File: src/rtl/sar_pkg.sv
// Shared types and helpers for the successive-approximation search controller.
// The midpoint helper is sized for the default operand width.
package sar_pkg;

   localparam int SAR_WIDTH = 8;
   localparam int CNT_W     = $clog2(SAR_WIDTH + 2);

   typedef enum logic {
      IDLE   = 1'b0,
      SETTLE = 1'b1
   } sar_state_e;

   // One extra bit keeps hi-lo and the sum from wrapping at the top of the range.
   function automatic logic [SAR_WIDTH-1:0] mid_point(input logic [SAR_WIDTH-1:0] lo,
                                                      input logic [SAR_WIDTH-1:0] hi);
      logic [SAR_WIDTH:0] sum;
      sum = {1'b0, lo} + (({1'b0, hi} - {1'b0, lo}) >> 1);
      return sum[SAR_WIDTH-1:0];
   endfunction

endpackage

File: src/rtl/sar_search_ctrl.sv
// Binary-search initiator: drives probe values into a magnitude comparator and
// narrows [lo, hi] from its one-hot LT/EQ/GT answer until the operand is found.
module sar_search_ctrl
   import sar_pkg::*;
#(
   parameter int WIDTH       = SAR_WIDTH,
   parameter int CMP_LATENCY = 1
) (
   input  logic             clk,
   input  logic             rst,
   input  logic             start,
   input  logic             abort,
   input  logic             cmp_lt,
   input  logic             cmp_eq,
   input  logic             cmp_gt,
   output logic [WIDTH-1:0] probe,
   output logic             busy,
   output logic             done,
   output logic             found,
   output logic             err,
   output logic [WIDTH-1:0] result,
   output logic [CNT_W-1:0] probe_count
);

   localparam int WC_W = (CMP_LATENCY > 1) ? $clog2(CMP_LATENCY) : 1;
   localparam logic [WC_W-1:0] WAIT_RELOAD = WC_W'(CMP_LATENCY - 1);

   sar_state_e       state_q;
   logic [WIDTH-1:0] lo_q, hi_q, probe_q, result_q;
   logic [WC_W-1:0]  wait_q;
   logic [CNT_W-1:0] count_q;
   logic             busy_q, done_q, found_q, err_q;

   // Neighbours of the probe; only consumed on the side where they cannot wrap.
   logic [WIDTH-1:0] probe_dec_d, probe_inc_d;
   logic             onehot_d;

   assign probe_dec_d = probe_q - 1'b1;
   assign probe_inc_d = probe_q + 1'b1;
   assign onehot_d    = $onehot({cmp_lt, cmp_eq, cmp_gt});

   always_ff @(posedge clk or posedge rst) begin
      if (rst) begin
         state_q  <= IDLE;
         lo_q     <= '0;
         hi_q     <= '0;
         probe_q  <= '0;
         result_q <= '0;
         wait_q   <= '0;
         count_q  <= '0;
         busy_q   <= 1'b0;
         done_q   <= 1'b0;
         found_q  <= 1'b0;
         err_q    <= 1'b0;
      end else begin
         done_q <= 1'b0;
         case (state_q)
            IDLE: begin
               if (start) begin
                  lo_q    <= '0;
                  hi_q    <= '1;
                  probe_q <= mid_point('0, '1);
                  count_q <= CNT_W'(1);
                  wait_q  <= WAIT_RELOAD;
                  busy_q  <= 1'b1;
                  found_q <= 1'b0;
                  err_q   <= 1'b0;
                  state_q <= SETTLE;
               end
            end
            SETTLE: begin
               if (abort) begin
                  busy_q  <= 1'b0;
                  found_q <= 1'b0;
                  err_q   <= 1'b0;
                  state_q <= IDLE;
               end else if (wait_q != '0) begin
                  wait_q <= wait_q - 1'b1;
               end else if (!onehot_d) begin
                  err_q   <= 1'b1;
                  found_q <= 1'b0;
                  busy_q  <= 1'b0;
                  done_q  <= 1'b1;
                  state_q <= IDLE;
               end else if (cmp_eq) begin
                  found_q  <= 1'b1;
                  result_q <= probe_q;
                  busy_q   <= 1'b0;
                  done_q   <= 1'b1;
                  state_q  <= IDLE;
               end else if (cmp_lt) begin
                  if (probe_q == lo_q) begin
                     busy_q  <= 1'b0;
                     done_q  <= 1'b1;
                     state_q <= IDLE;
                  end else begin
                     hi_q    <= probe_dec_d;
                     probe_q <= mid_point(lo_q, probe_dec_d);
                     count_q <= count_q + 1'b1;
                     wait_q  <= WAIT_RELOAD;
                  end
               end else begin
                  if (probe_q == hi_q) begin
                     busy_q  <= 1'b0;
                     done_q  <= 1'b1;
                     state_q <= IDLE;
                  end else begin
                     lo_q    <= probe_inc_d;
                     probe_q <= mid_point(probe_inc_d, hi_q);
                     count_q <= count_q + 1'b1;
                     wait_q  <= WAIT_RELOAD;
                  end
               end
            end
            default: state_q <= IDLE;
         endcase
      end
   end

   assign probe       = probe_q;
   assign busy        = busy_q;
   assign done        = done_q;
   assign found       = found_q;
   assign err         = err_q;
   assign result      = result_q;
   assign probe_count = count_q;

endmodule
File: config.mk
export PLATFORM = ihp-sg13g2
export DESIGN_NAME = sar_search_ctrl
export DESIGN_NICKNAME = d
export VERILOG_FILES = /design/src/rtl/sar_pkg.sv /design/src/rtl/sar_search_ctrl.sv
export SDC_FILE = /design/constraint.sdc
export NUM_CORES = 1
export LEC_CHECK = 0
export ABC_AREA = 1
export ABC_CLOCK_PERIOD_IN_PS = 2000
export BUFFER_PORTS_ARGS = -buffer_cell sg13g2_buf_2
export CORE_MARGIN = 22
export CORE_UTILIZATION = 45
export CTS_BUF_LIST = sg13g2_buf_8
export CTS_CLUSTER_SIZE = 7
export DETAILED_ROUTE_END_ITERATION = 6
export PLACE_DENSITY = 0.66
export SLEW_MARGIN = 15
export SYNTH_ARGS = -nofsm -noshare
export SYNTH_HDL_FRONTEND = slang
export SYNTH_SLANG_ARGS = --single-unit
File: constraint.sdc
create_clock -name clk -period 2 [get_ports clk]
set_clock_uncertainty 0.2 [all_clocks]
set_input_delay 0.4 -clock clk [delete_from_list [all_inputs] [get_ports clk]]
set_output_delay 0.4 -clock clk [all_outputs]
set_load 0.02 [all_outputs]
[After elaboration in Yosys (flattened, before gate mapping)]
Index checks and enable logic that the tools add are counted.
Word-level totals
  output and inout port bits: 24
  flip-flop bits (word level): 42
  input port bits: 7
Operators by class
  reduce and logical (&&, ||, !) cells: 8
  multiplexer cells: 73
  eq/ne operators: 19
  add/subtract/negate cells: 10
  bitwise gates (word level): 3
Operator list (count)
  $mux W8: 22
  $pmux W8 S2: 3
  $mux W1: 34
  $mux W4: 8
  $reduce_and A7 Y1: 3
  $sub A8 B8 Y9: 2
  $add A8 B8 Y8: 2
  $eq A8 B8 Y1: 2
  $ne A2 B2 Y1 const B: 8
  $ne A3 B3 Y1 const B: 4
  $ne A6 B5 Y1 const B: 2
  $pmux W1 S2: 5
  $add A8 B1 Y8 const B: 1
  $pmux W4 S2: 1
  $sub A8 B1 Y8 const B: 1
  $reduce_and A3 Y1: 2
  $reduce_and A5 Y1: 1
  $add A4 B1 Y4 const B: 1
  $ne A4 B4 Y1 const B: 1
  $reduce_and A4 Y1: 1
  $not A1 Y1: 3
  $add A1 B1 Y2: 1
  $add A2 B1 Y2: 1
  $eq A2 B1 Y1 const B: 1
  3 further kinds: 3

[Longest topological paths before layout]
Gate-level depths: netlist (run 1).
  depth after elaboration: 10
  gate-level depth with buffers: 26
  depth with buffers taken out: 25

[Worst setup path before layout (run 1)]
Ideal clock, no wire load.
  path kind: reg-to-reg
  start point: reg probe_q[0], in the netlist probe[0]
  end point: reg probe_q[7], in the netlist probe[7]
  stages on the path, launching flop included: 20
  arrival: 1.801 ns
  setup slack: -0.119 ns
  period minus slack after synthesis: 2.119 ns
  required time: 1.682 ns
  buffers on the path: 1
  cells stage by stage: dfrbpq_1 > buf_16 > nand4_1 > xnor2_1 > xnor2_1 > nand2_1 > nand2_1 > nand2_2 > nand2_2 > nand2_2 > nand2_2 > nand2_2 > nand3_1 > nand2_2 > nand2_2 > nand2_2 > nand2_2 > nand2_2 > nor2_2 > nor2b_2
On the way
  cells in the longest elaborated chain, start to end: 10
Ends and longest elaborated chain
  start: declaration: line sar_search_ctrl.sv:29  | logic [WIDTH-1:0] lo_q, hi_q, probe_q, result_q;
  start signal: assignment: line sar_search_ctrl.sv:62  | probe_q <= mid_point('0, '1);
  start signal: assignment: line sar_search_ctrl.sv:98  | probe_q <= mid_point(lo_q, probe_dec_d);
  start signal: assignment: line sar_search_ctrl.sv:109  | probe_q <= mid_point(probe_inc_d, hi_q);
  $add A8 B1 Y8 or $sub A8 B1 Y8 (tied branches): line sar_search_ctrl.sv:39, sar_search_ctrl.sv:38
  $sub A8 B8 Y9: line sar_pkg.sv:17  | sum = {1'b0, lo} + (({1'b0, hi} - {1'b0, lo}) >> 1);
  $add A8 B8 Y8: line sar_pkg.sv:17
  $mux W8 (on tied branches): line sar_search_ctrl.sv:103, sar_search_ctrl.sv:92
  $mux W8: line sar_search_ctrl.sv:91  | end else if (cmp_lt) begin
  $mux W8: line sar_search_ctrl.sv:85  | end else if (cmp_eq) begin
  $mux W8: line sar_search_ctrl.sv:79  | end else if (!onehot_d) begin
  $mux W8: line sar_search_ctrl.sv:77  | end else if (wait_q != '0) begin
  $mux W8: line sar_search_ctrl.sv:72  | if (abort) begin
  $pmux W8 S2: line sar_search_ctrl.sv:57  | case (state_q)
Parallel ways exist; a longest one is shown, timed or not. The select of a mux whose other input is x is not followed.
A chain may end at the register's enable or synchronous reset.

[Worst setup path in the final report (run 1)]
  start point: reg probe_q[1], in the netlist probe[1]
  end point: reg probe_q[7], in the netlist probe[7]
The elaborated chain is that of the path after synthesis.

==> results.py, run 1 <==
metrics = {
    "global_route": {
        "grt_use_total_pct": 7.16,
        "grt_pass1_vias": 3170,
        "grt_overflow": 0,
        "grt_max_degree": 9,
        "grt_first_pass_wirelength_um": 19900,
        "antenna_found_initial": 0,
    },
    "setup_path": {
        "critPathMaxFanout": 7,
        "cp.required_ns": 1.86,
        "arrival_ns": 1.93,
        "start_kind": "register",
        "end_kind": "register",
        "worst-setup-path-type": "reg2reg",
    },
    "timing": {
        "setup_slack_ns": -0.0700,
        "finalHoldViolations": 0,
        "fin_crit_sh_pct": 103,
        "max-slew-margin-rel_pct": 90.2,
        "worst_pin_slew_ns": 0.246,
        "rsz0062_at_grt": "yes",
        "slew_viol_final": 0,
        "finalSetupViolations": 3,
        "fmax_mhz": 483,
        "post-route-min-period_ns": 2.07,
        "drv_fanout": 0,
    },
    "drt": {
        "wl_metal4_um": 839,
        "wl_um": 12800,
        "wl_metal2_um": 6530,
        "via_per_inst": 5.64,
        "drtAntennaViolNets": 0,
        "wl_metal3_um": 5370,
        "drc": 0,
        "num_vias": 3306,
        "firstDrtPassIters": 4,
        "drt_iter0_drc": 214,
        "wl_per_cell_um": 21.8,
    },
    "clock_tree": {
        "cts_tree": "done",
        "h-tree-depth": 3,
        "ctsRootBufferMaster": "buf_8",
        "clock_latency_ns": 0.18,
        "clk_pin_slew_worst_paths_ns": 0.03,
        "cts_buffer_depth": 2,
        "clkSinkCount": 41,
        "numCtsBuffers": 9,
    },
    "floorplan": {
        "design.core.area_mm2": 0.0125,
        "die_h_um": 158,
        "taps": 0,
        "initial_core_util_pct": 46.8,
        "dieWidth_um": 158,
        "die_area_mm2": 0.0249,
        "std_cell_rows": 29,
        "io_pins": 31,
    },
    "synth": {
        "syn_inst": 468,
        "yosysSeqAreaShare_pct": 34.4,
        "synth_compound_area_share_pct": 13.1,
        "synth-simple-area-share_pct": 31.8,
        "ys_warn_count": 1,
        "synth.avg_cell_area_um2": 12.5,
        "muxShareOfSynthArea_pct": 0,
        "synth_comb_area_leader": "simple AND/OR/NAND/NOR gates",
        "synth_fp_nets": 475,
        "synth_area_mm2": 0.00583,
        "ys_types": 28,
        "synth_seq_cells": 41,
        "synthXorXnorAreaFrac_pct": 11.2,
    },
    "layout": {
        "fin_area_mm2": 0.00700,
        "final_nets": 588,
        "drive_gt1_share_pct": 21.3,
        "diodes": 0,
        "area_growth_pct": 20.0,
        "fillers": 739,
        "finalNonFillerCells": 586,
    },
    "flow_run": {
        "cap_violations": 0,
    },
    "placement": {
        "portBuffers": 30,
        "hpwl_um": 9750,
        "gp_congestion": 0.454,
        "placedInstanceArea_mm2": 0.00640,
        "place_ws_ns": -0.0606,
        "placed_cells": 544,
    },
    "worst_hold_path": {
        "hold_path.class": "reg2reg",
    },
    "status": {
        "violations": "setup timing",
        "status": "finished with violations",
    },
}
[final timing paths]
kind / start / end / slack (ns) / cells past startpoint
setup / recovery: probe[1]$_DFFE_PP0P_ / probe[7]$_DFFE_PP0P_ / -0.07 / 16
hold / removal: err$_DFFE_PP0P_ / err$_DFFE_PP0P_ / 0.09 / 2
setup reg to reg: probe[1]$_DFFE_PP0P_ / probe[7]$_DFFE_PP0P_ / -0.07 / 16
hold reg to reg: err$_DFFE_PP0P_ / err$_DFFE_PP0P_ / 0.09 / 2
max in group asynchronous: rst / probe[0]$_DFFE_PP0P_ / 0.86 / 4
min in group asynchronous: rst / result[6]$_DFFE_PP0P_ / 0.32 / 2
[metal layers]
layer   vias up  track usage, %  share of wire [%]
Metal4        4           0.657                6.6
Metal5        -               0               0.40
Metal3       92            10.8                 42
Metal2     1461            18.2                 51
Metal1     1749               -                  -
[stage by stage]
stage | utilization, % | hold WS (ns) | setup TNS [ns]
final | 56.1 | 0.0934 | -0.174
after global routing | 56.1 | 0.119 | -0.799
after CTS | 54.5 | 0.0920 | -0.00262
after detailed placement | 51.4 | 0.0735 | -0.111
after global placement | 51.4 | 0.0744 | -0.0274
after floorplan | - | 0.0886 | -0.0889
[cell usage in the layout (no fill, tap or decap), types with 8 or more instances in the layout]
cell type / netlist / layout
nand3_1: 30 / 30
nor2_1: 40 / 37
nand2b_1: 10 / 10
o21ai_1: 31 / 31
a22oi_1: 8 / 8
nand2_1: 96 / 65
buf_8: 1 / 10
nor2b_1: 9 / 8
buf_1: 8 / 73
a21oi_1: 38 / 34
buf_2: 3 / 40
xnor2_1: 30 / 30
nand2_2: 20 / 51
xor2_1: 15 / 15
inv_1: 63 / 68
dfrbpq_1: 41 / 38
[kinds of logic (layout without fill, tap and decap cells)]
group | Yosys count | count (layout)
buffers and inverters | 78 | 196
XOR/XNOR | 45 | 45
flip-flops | 41 | 41
AO/OA/AOI/OAI | 81 | 81
AND/OR/NAND/NOR | 223 | 223
[flip-flops by register name, summed over array words and instances (netlist names)]
signal and flops:
lo_q 8, hi_q 8, probe 8, busy 1, err 1, found 1
probe_count 4, result 8, state_q 1, done 1
[synthesized netlist by cell type, drive strengths merged]
library cell    n  share of area, %
xor2           15               3.7
xnor2          30               7.5
nand2         116                16
nor2b          10               1.6
a21o            3              0.65
nand4           3              0.56
a22oi           8               1.5
nor4            3              0.56
and3            1              0.22
a21oi          39               6.2
nand3          30               4.7
dfrbpq         41                34
nand3b          3              0.65
inv            64               6.0
and2            2              0.31
o21ai          31               4.8
nor2           44               5.7
buf            14               3.4
nor3            1              0.28
nand2b         10               1.6
[final cells by class]
class | count | area (um2) | share of cell area [%]
Clock buffer | 9 | 212 | 3.03
Timing Repair Buffer | 116 | 945 | 13.5
Sequential cell | 41 | 2010 | 28.8
Clock inverter | 7 | 38.1 | 0.544
Inverter | 64 | 354 | 5.06
Multi-Input combinational cell | 349 | 3430 | 49.1
[timing repair]
action / CTS / global route
endpoints found under the setup margin: 3 / 19
setup buffers: 12 / 15
hold buffers: 0 / 0
resized for setup: 16 / 23
pin swaps: 22 / 35
[worst max-delay path, cell delays in order, from the launching register on]
cell      delay [ns]
dfrbpq_2        0.23
nor2_2          0.14
inv_2           0.07
o21ai_1         0.13
nand2_2         0.08
xnor2_1         0.14
xnor2_1         0.14
nor2_1          0.07
o21ai_1         0.15
a21oi_2         0.09
o21ai_1         0.16
a21oi_2         0.10
nor2_1          0.07
nor2_1          0.04
nor2b_1         0.07
nor2_2          0.05
nor2b_2         0.04
Power of run 1 is not shown: default switching activity piles up to over one toggle a cycle in this logic, so the estimate is an artifact.
==> run 2, diff against run 1 <==
Settings changed: SKIP_LAST_GASP set to 1.
==> run 2 against run 1 <==
The flow still finishes with violations (setup timing). Non-clock buffer count stayed put. Routed wire length shrank 0.30%. First-iteration DRC count grew 14%. Register-to-register slack about the same. Global-route usage stayed put. Fmax grew 0.32%. Critical path type unchanged. Critical endpoint unchanged.
==> results.py, run 2 (synthesized netlist as in run 1, its figures left out) <==
metrics = {
    "worst_hold_path": {
        "hold_path.class": "reg2reg",
        "hold_depth": 2,
    },
    "clock_tree": {
        "clock_latency_ns": 0.18,
        "clkSinkCount": 41,
        "cts_hold_buffers": 0,
        "ctsRootBufferMaster": "buf_8",
        "cts_buffer_depth": 2,
        "cts_tree": "done",
        "h-tree-depth": 3,
        "numCtsBuffers": 9,
        "clk_pin_slew_worst_paths_ns": 0.03,
    },
    "timing": {
        "finalHoldViolations": 0,
        "drv_fanout": 0,
        "whs_ns": 0.0934,
        "setup_slack_ns": -0.0633,
        "finalSetupViolations": 3,
        "post-route-min-period_ns": 2.06,
        "worst_pin_slew_ns": 0.254,
        "fmax_mhz": 485,
        "fin_crit_sh_pct": 103,
        "slew_viol_final": 0,
        "max-slew-margin-rel_pct": 89.9,
        "rsz0062_at_grt": "yes",
    },
    "flow_run": {
        "cap_violations": 0,
    },
    "floorplan": {
        "dieWidth_um": 158,
        "initial_core_util_pct": 46.8,
        "io_pins": 31,
        "std_cell_rows": 29,
        "die_area_mm2": 0.0249,
        "taps": 0,
        "design.core.area_mm2": 0.0125,
        "die_h_um": 158,
    },
    "global_route": {
        "grt_max_degree": 9,
        "grt_first_pass_wirelength_um": 19900,
        "grt_pass1_vias": 3170,
        "grt_overflow": 0,
        "grt_use_total_pct": 7.16,
        "antenna_found_initial": 0,
    },
    "setup_path": {
        "worst-setup-path-type": "reg2reg",
        "critPathMaxFanout": 7,
        "cp.required_ns": 1.86,
        "critical-path-max-stage-delay_ns": 0.24,
        "end_kind": "register",
        "crit_buf_inv": 3,
        "start_kind": "register",
        "cp_num_cells": 23,
        "arrival_ns": 1.92,
        "crit_top_cell": "nand2_2",
        "ff2ff_path_depth": 23,
        "path_delay_family": "simple AND/OR/NAND/NOR gates",
        "path_cells": "nand3_1 > buf_4 > nand2_2 > nand2_2 > nand2_2 > nand2_2 > o21ai_1 > nand2_2 > nand2_2 > nand2_2 > nand2_2 > nand2_2 > buf_1 > nand2_1 > nor2_2 > inv_1 > nand2_2 > nand2_2 > nand2_2 > nand2_2 > nand2_2 > nor2_2 > nor2b_2",
        "slowest_stage": "dfrbpq_2",
    },
    "status": {
        "status": "finished with violations",
        "violations": "setup timing",
    },
    "drt": {
        "drt_iter0_drc": 243,
        "wl_per_cell_um": 21.7,
        "firstDrtPassIters": 4,
        "drtAntennaViolNets": 0,
        "wl_um": 12700,
        "num_vias": 3306,
        "drc": 0,
        "via_per_inst": 5.64,
    },
    "layout": {
        "final_cell_mix": "buf_1, inv_1, nand2_1, nand2_2, buf_2",
        "fillers": 736,
        "drive_gt1_share_pct": 21.2,
        "area_growth_pct": 19.9,
        "layout_commonest_cell": "buf_1",
        "diodes": 0,
        "final_nets": 588,
    },
    "placement": {
        "gp_congestion": 0.454,
        "portBuffers": 30,
        "hpwl_um": 9750,
        "place_ws_ns": -0.0606,
    },
}
## run 2: cell count changes in the layout (fill, tap and decap cells not counted)
cell and delta:
buf_2 -1, buf_1 +1
## run 2: layer usage
layer / global-route usage, % / up-vias / wire length, um
Metal1: - / 1750 / -
Metal5: 0 / - / 49
Metal2: 18.2 / 1459 / 6490
Metal3: 10.8 / 93 / 5360
Metal4: 0.657 / 4 / 853
## run 2: worst register-to-register path: cells and delay by family (launching register included)
| kind | cells | stage delay, ns |
|---|---|---|
| buffers and inverters | 3 | 0.24 |
| AO/OA/AOI/OAI | 1 | 0.15 |
| flip-flops | 1 | 0.24 |
| AND/OR/NAND/NOR | 19 | 1.12 |
## run 2: final cells by class
cell class / count / area, um2 / area share (%)
multi-input cells: 349 / 3430 / 49.1
flip-flops and latches: 41 / 2010 / 28.8
repair buffers: 116 / 943 / 13.5
inverters: 64 / 354 / 5.06
clock buffers: 9 / 212 / 3.03
clock inverters: 7 / 38.1 / 0.545
## run 2: final timing paths
check                                      from               endpoint  slack, ns
max                        probe[1]$_DFFE_PP0P_   probe[7]$_DFFE_PP0P_      -0.06
min                             err$_DFFE_PP0P_        err$_DFFE_PP0P_       0.09
max reg2reg                probe[1]$_DFFE_PP0P_   probe[7]$_DFFE_PP0P_      -0.06
min reg2reg                     err$_DFFE_PP0P_        err$_DFFE_PP0P_       0.09
max in group asynchronous                   rst   probe[0]$_DFFE_PP0P_       0.85
min in group asynchronous                   rst  result[6]$_DFFE_PP0P_       0.32
## run 2: repair_timing
action / 4_1_cts / 5_1_grt
setup endpoints to repair: 3 / 19
pin swaps: 22 / 35
resized for setup: 16 / 22
setup buffers: 12 / 15
gates cloned: 0 / 0
## run 2: metrics by stage
stage / TNS, ns / util (%) / area (um2) / std cells
floorplan: -0.0889 / - / 5860 / 468
global placement: -0.0274 / 51.4 / 6400 / 544
detailed placement: -0.111 / 51.4 / 6400 / 544
CTS: -0.00262 / 54.5 / 6800 / 572
global route: -0.794 / 56.1 / 7000 / 586
finish: -0.141 / 56.1 / 7000 / 586
Power of run 2 is left out for the same reason.
==> run 3, diff against run 2 <==
Settings changed: ABC_CLOCK_PERIOD_IN_PS 2000 to 2100, PLACE_DENSITY 0.66 to not set.
Clock period 2 ns to 2.1 ns, I/O delays scaled along.
==> run 3 against run 2 <==
Non-clock buffer count decreased by 5. Global-route usage decreased by 0.27 points. First-iteration DRC count decreased by 47%. Via count decreased by 0.27%. Core utilization decreased by 0.80 points. Die area unchanged. Critical path type unchanged. Fmax decreased by 0.64%. Sequential cell count unchanged. Worst hold slack got worse by 0.0090 ns. Design area decreased by 1.4%. Routed wire length decreased by 3.3%. The flow now finishes without violations.
==> results.py, run 3 (synthesized netlist as in run 1, its figures left out) <==
metrics = {
    "layout": {
        "layout_commonest_cell": "nand2_1",
        "diodes": 0,
        "fillers": 732,
        "fin_area_mm2": 0.00690,
        "area_growth_pct": 18.2,
        "drive_gt1_share_pct": 19.3,
        "final_cell_mix": "nand2_1, buf_1, inv_1, nand2_2, buf_2",
        "final_nets": 583,
        "finalNonFillerCells": 581,
    },
    "floorplan": {
        "design.core.area_mm2": 0.0125,
        "dieWidth_um": 158,
        "io_pins": 31,
        "initial_core_util_pct": 46.8,
        "die_h_um": 158,
        "std_cell_rows": 29,
        "die_area_mm2": 0.0249,
        "taps": 0,
    },
    "drt": {
        "wl_metal3_um": 5290,
        "wl_um": 12300,
        "firstDrtPassIters": 4,
        "drt_iter0_drc": 129,
        "wl_metal4_um": 635,
        "via_per_inst": 5.67,
        "drtAntennaViolNets": 0,
        "wl_metal2_um": 6390,
        "drc": 0,
        "wl_per_cell_um": 21.2,
        "num_vias": 3297,
    },
    "global_route": {
        "grt_overflow": 0,
        "grt_pass1_vias": 3161,
        "grt_use_total_pct": 6.89,
        "grt_first_pass_wirelength_um": 19400,
        "grt_max_degree": 9,
        "antenna_found_initial": 0,
    },
    "timing": {
        "finalHoldViolations": 0,
        "setup_slack_ns": 0.0235,
        "slew_viol_final": 0,
        "rsz0062_at_grt": "yes",
        "worst_pin_slew_ns": 0.267,
        "drv_fanout": 0,
        "post-route-min-period_ns": 2.08,
        "tns_ns": 0,
        "max-slew-margin-rel_pct": 89.3,
        "finalSetupViolations": 0,
        "fin_crit_sh_pct": 98.9,
        "fmax_mhz": 482,
    },
    "worst_hold_path": {
        "hold_depth": 2,
        "hold_path.class": "reg2reg",
        "hp-start": "busy$_DFFE_PP0P_",
        "hold_path_end": "busy$_DFFE_PP0P_",
    },
    "clock_tree": {
        "cts_hold_buffers": 0,
        "clk_pin_slew_worst_paths_ns": 0.03,
        "clkSinkCount": 41,
        "clock_latency_ns": 0.17,
        "ctsRootBufferMaster": "buf_8",
        "h-tree-depth": 3,
        "numCtsBuffers": 9,
        "cts_buffer_depth": 2,
        "cts_tree": "done",
    },
    "setup_path": {
        "end_kind": "register",
        "worst-setup-path-type": "reg2reg",
        "r2r-start": "probe[0]$_DFFE_PP0P_",
        "timing.rr.end": "probe[7]$_DFFE_PP0P_",
        "cp.required_ns": 1.95,
        "start_kind": "register",
        "critPathMaxFanout": 7,
        "arrival_ns": 1.93,
        "reg2reg_slack_ns": 0.02,
        "ff2ff_path_depth": 17,
    },
    "placement": {
        "portBuffers": 30,
        "gp_congestion": 0.472,
        "place_ws_ns": -0.118,
        "placedInstanceArea_mm2": 0.00624,
        "hpwl_um": 9520,
        "placed_cells": 527,
    },
    "status": {
        "status": "complete, no violations",
    },
    "flow_run": {
        "cap_violations": 0,
    },
}
run 3: worst max-delay path by stage:
stage | start | endpoint | slack [ns]
after floorplan | probe[2]$_DFFE_PP0P_ | probe[7]$_DFFE_PP0P_ | 0.008
after global placement | probe[1]$_DFFE_PP0P_ | probe[6]$_DFFE_PP0P_ | -0.05
after detailed placement | probe[1]$_DFFE_PP0P_ | probe[6]$_DFFE_PP0P_ | -0.12
after CTS | probe[1]$_DFFE_PP0P_ | probe[7]$_DFFE_PP0P_ | 0.002
after global routing | probe[1]$_DFFE_PP0P_ | probe[6]$_DFFE_PP0P_ | -0.13
final | probe[0]$_DFFE_PP0P_ | probe[7]$_DFFE_PP0P_ | 0.02
run 3: routing by layer:
layer	share of wire (%)	track usage (%)	vias to the layer above
Metal1	-	-	1738
Metal2	52	17.4	1454
Metal3	43	10.7	103
Metal4	5.2	0.225	2
Metal5	0.0081	0	-
run 3: metrics by stage:
| step | hold WS [ns] | utilization [%] |
|---|---|---|
| after floorplan | 0.0886 | - |
| after global placement | 0.0776 | 50.0 |
| after detailed placement | 0.0760 | 50.0 |
| after CTS | 0.0846 | 53.1 |
| after global routing | 0.0999 | 55.3 |
| final | 0.0844 | 55.3 |
run 3: worst max-delay path, stage by stage, from the launching register on:
cell and delay, ns:
dfrbpq_2 0.21, nor2_2 0.13, nand3_1 0.11, buf_2 0.12
nor3_2 0.17, nand2_1 0.10, xnor2_1 0.13, nand2_1 0.11
nor2b_2 0.12, inv_1 0.04, nand3_1 0.10, nand3_1 0.08
nand2_2 0.07, nor2_1 0.07, nor2_1 0.04, nor2b_1 0.08
nor2_2 0.05, nor2b_2 0.04
run 3: layout make-up:
class / instances / area, um2 / area share (%)
Sequential cell: 41 / 2020 / 29.2
Clock inverter: 7 / 38.1 / 0.552
Inverter: 64 / 356 / 5.16
Clock buffer: 9 / 212 / 3.08
Multi-Input combinational cell: 349 / 3380 / 49.0
Timing Repair Buffer: 111 / 896 / 13.0
run 3: repair_timing:
action / 4_1_cts / 5_1_grt
setup buffers: 14 / 27
endpoints found under the setup margin: 3 / 4
gates resized for setup: 9 / 28
pin swaps: 7 / 35
Power of run 3 is left out for the same reason.
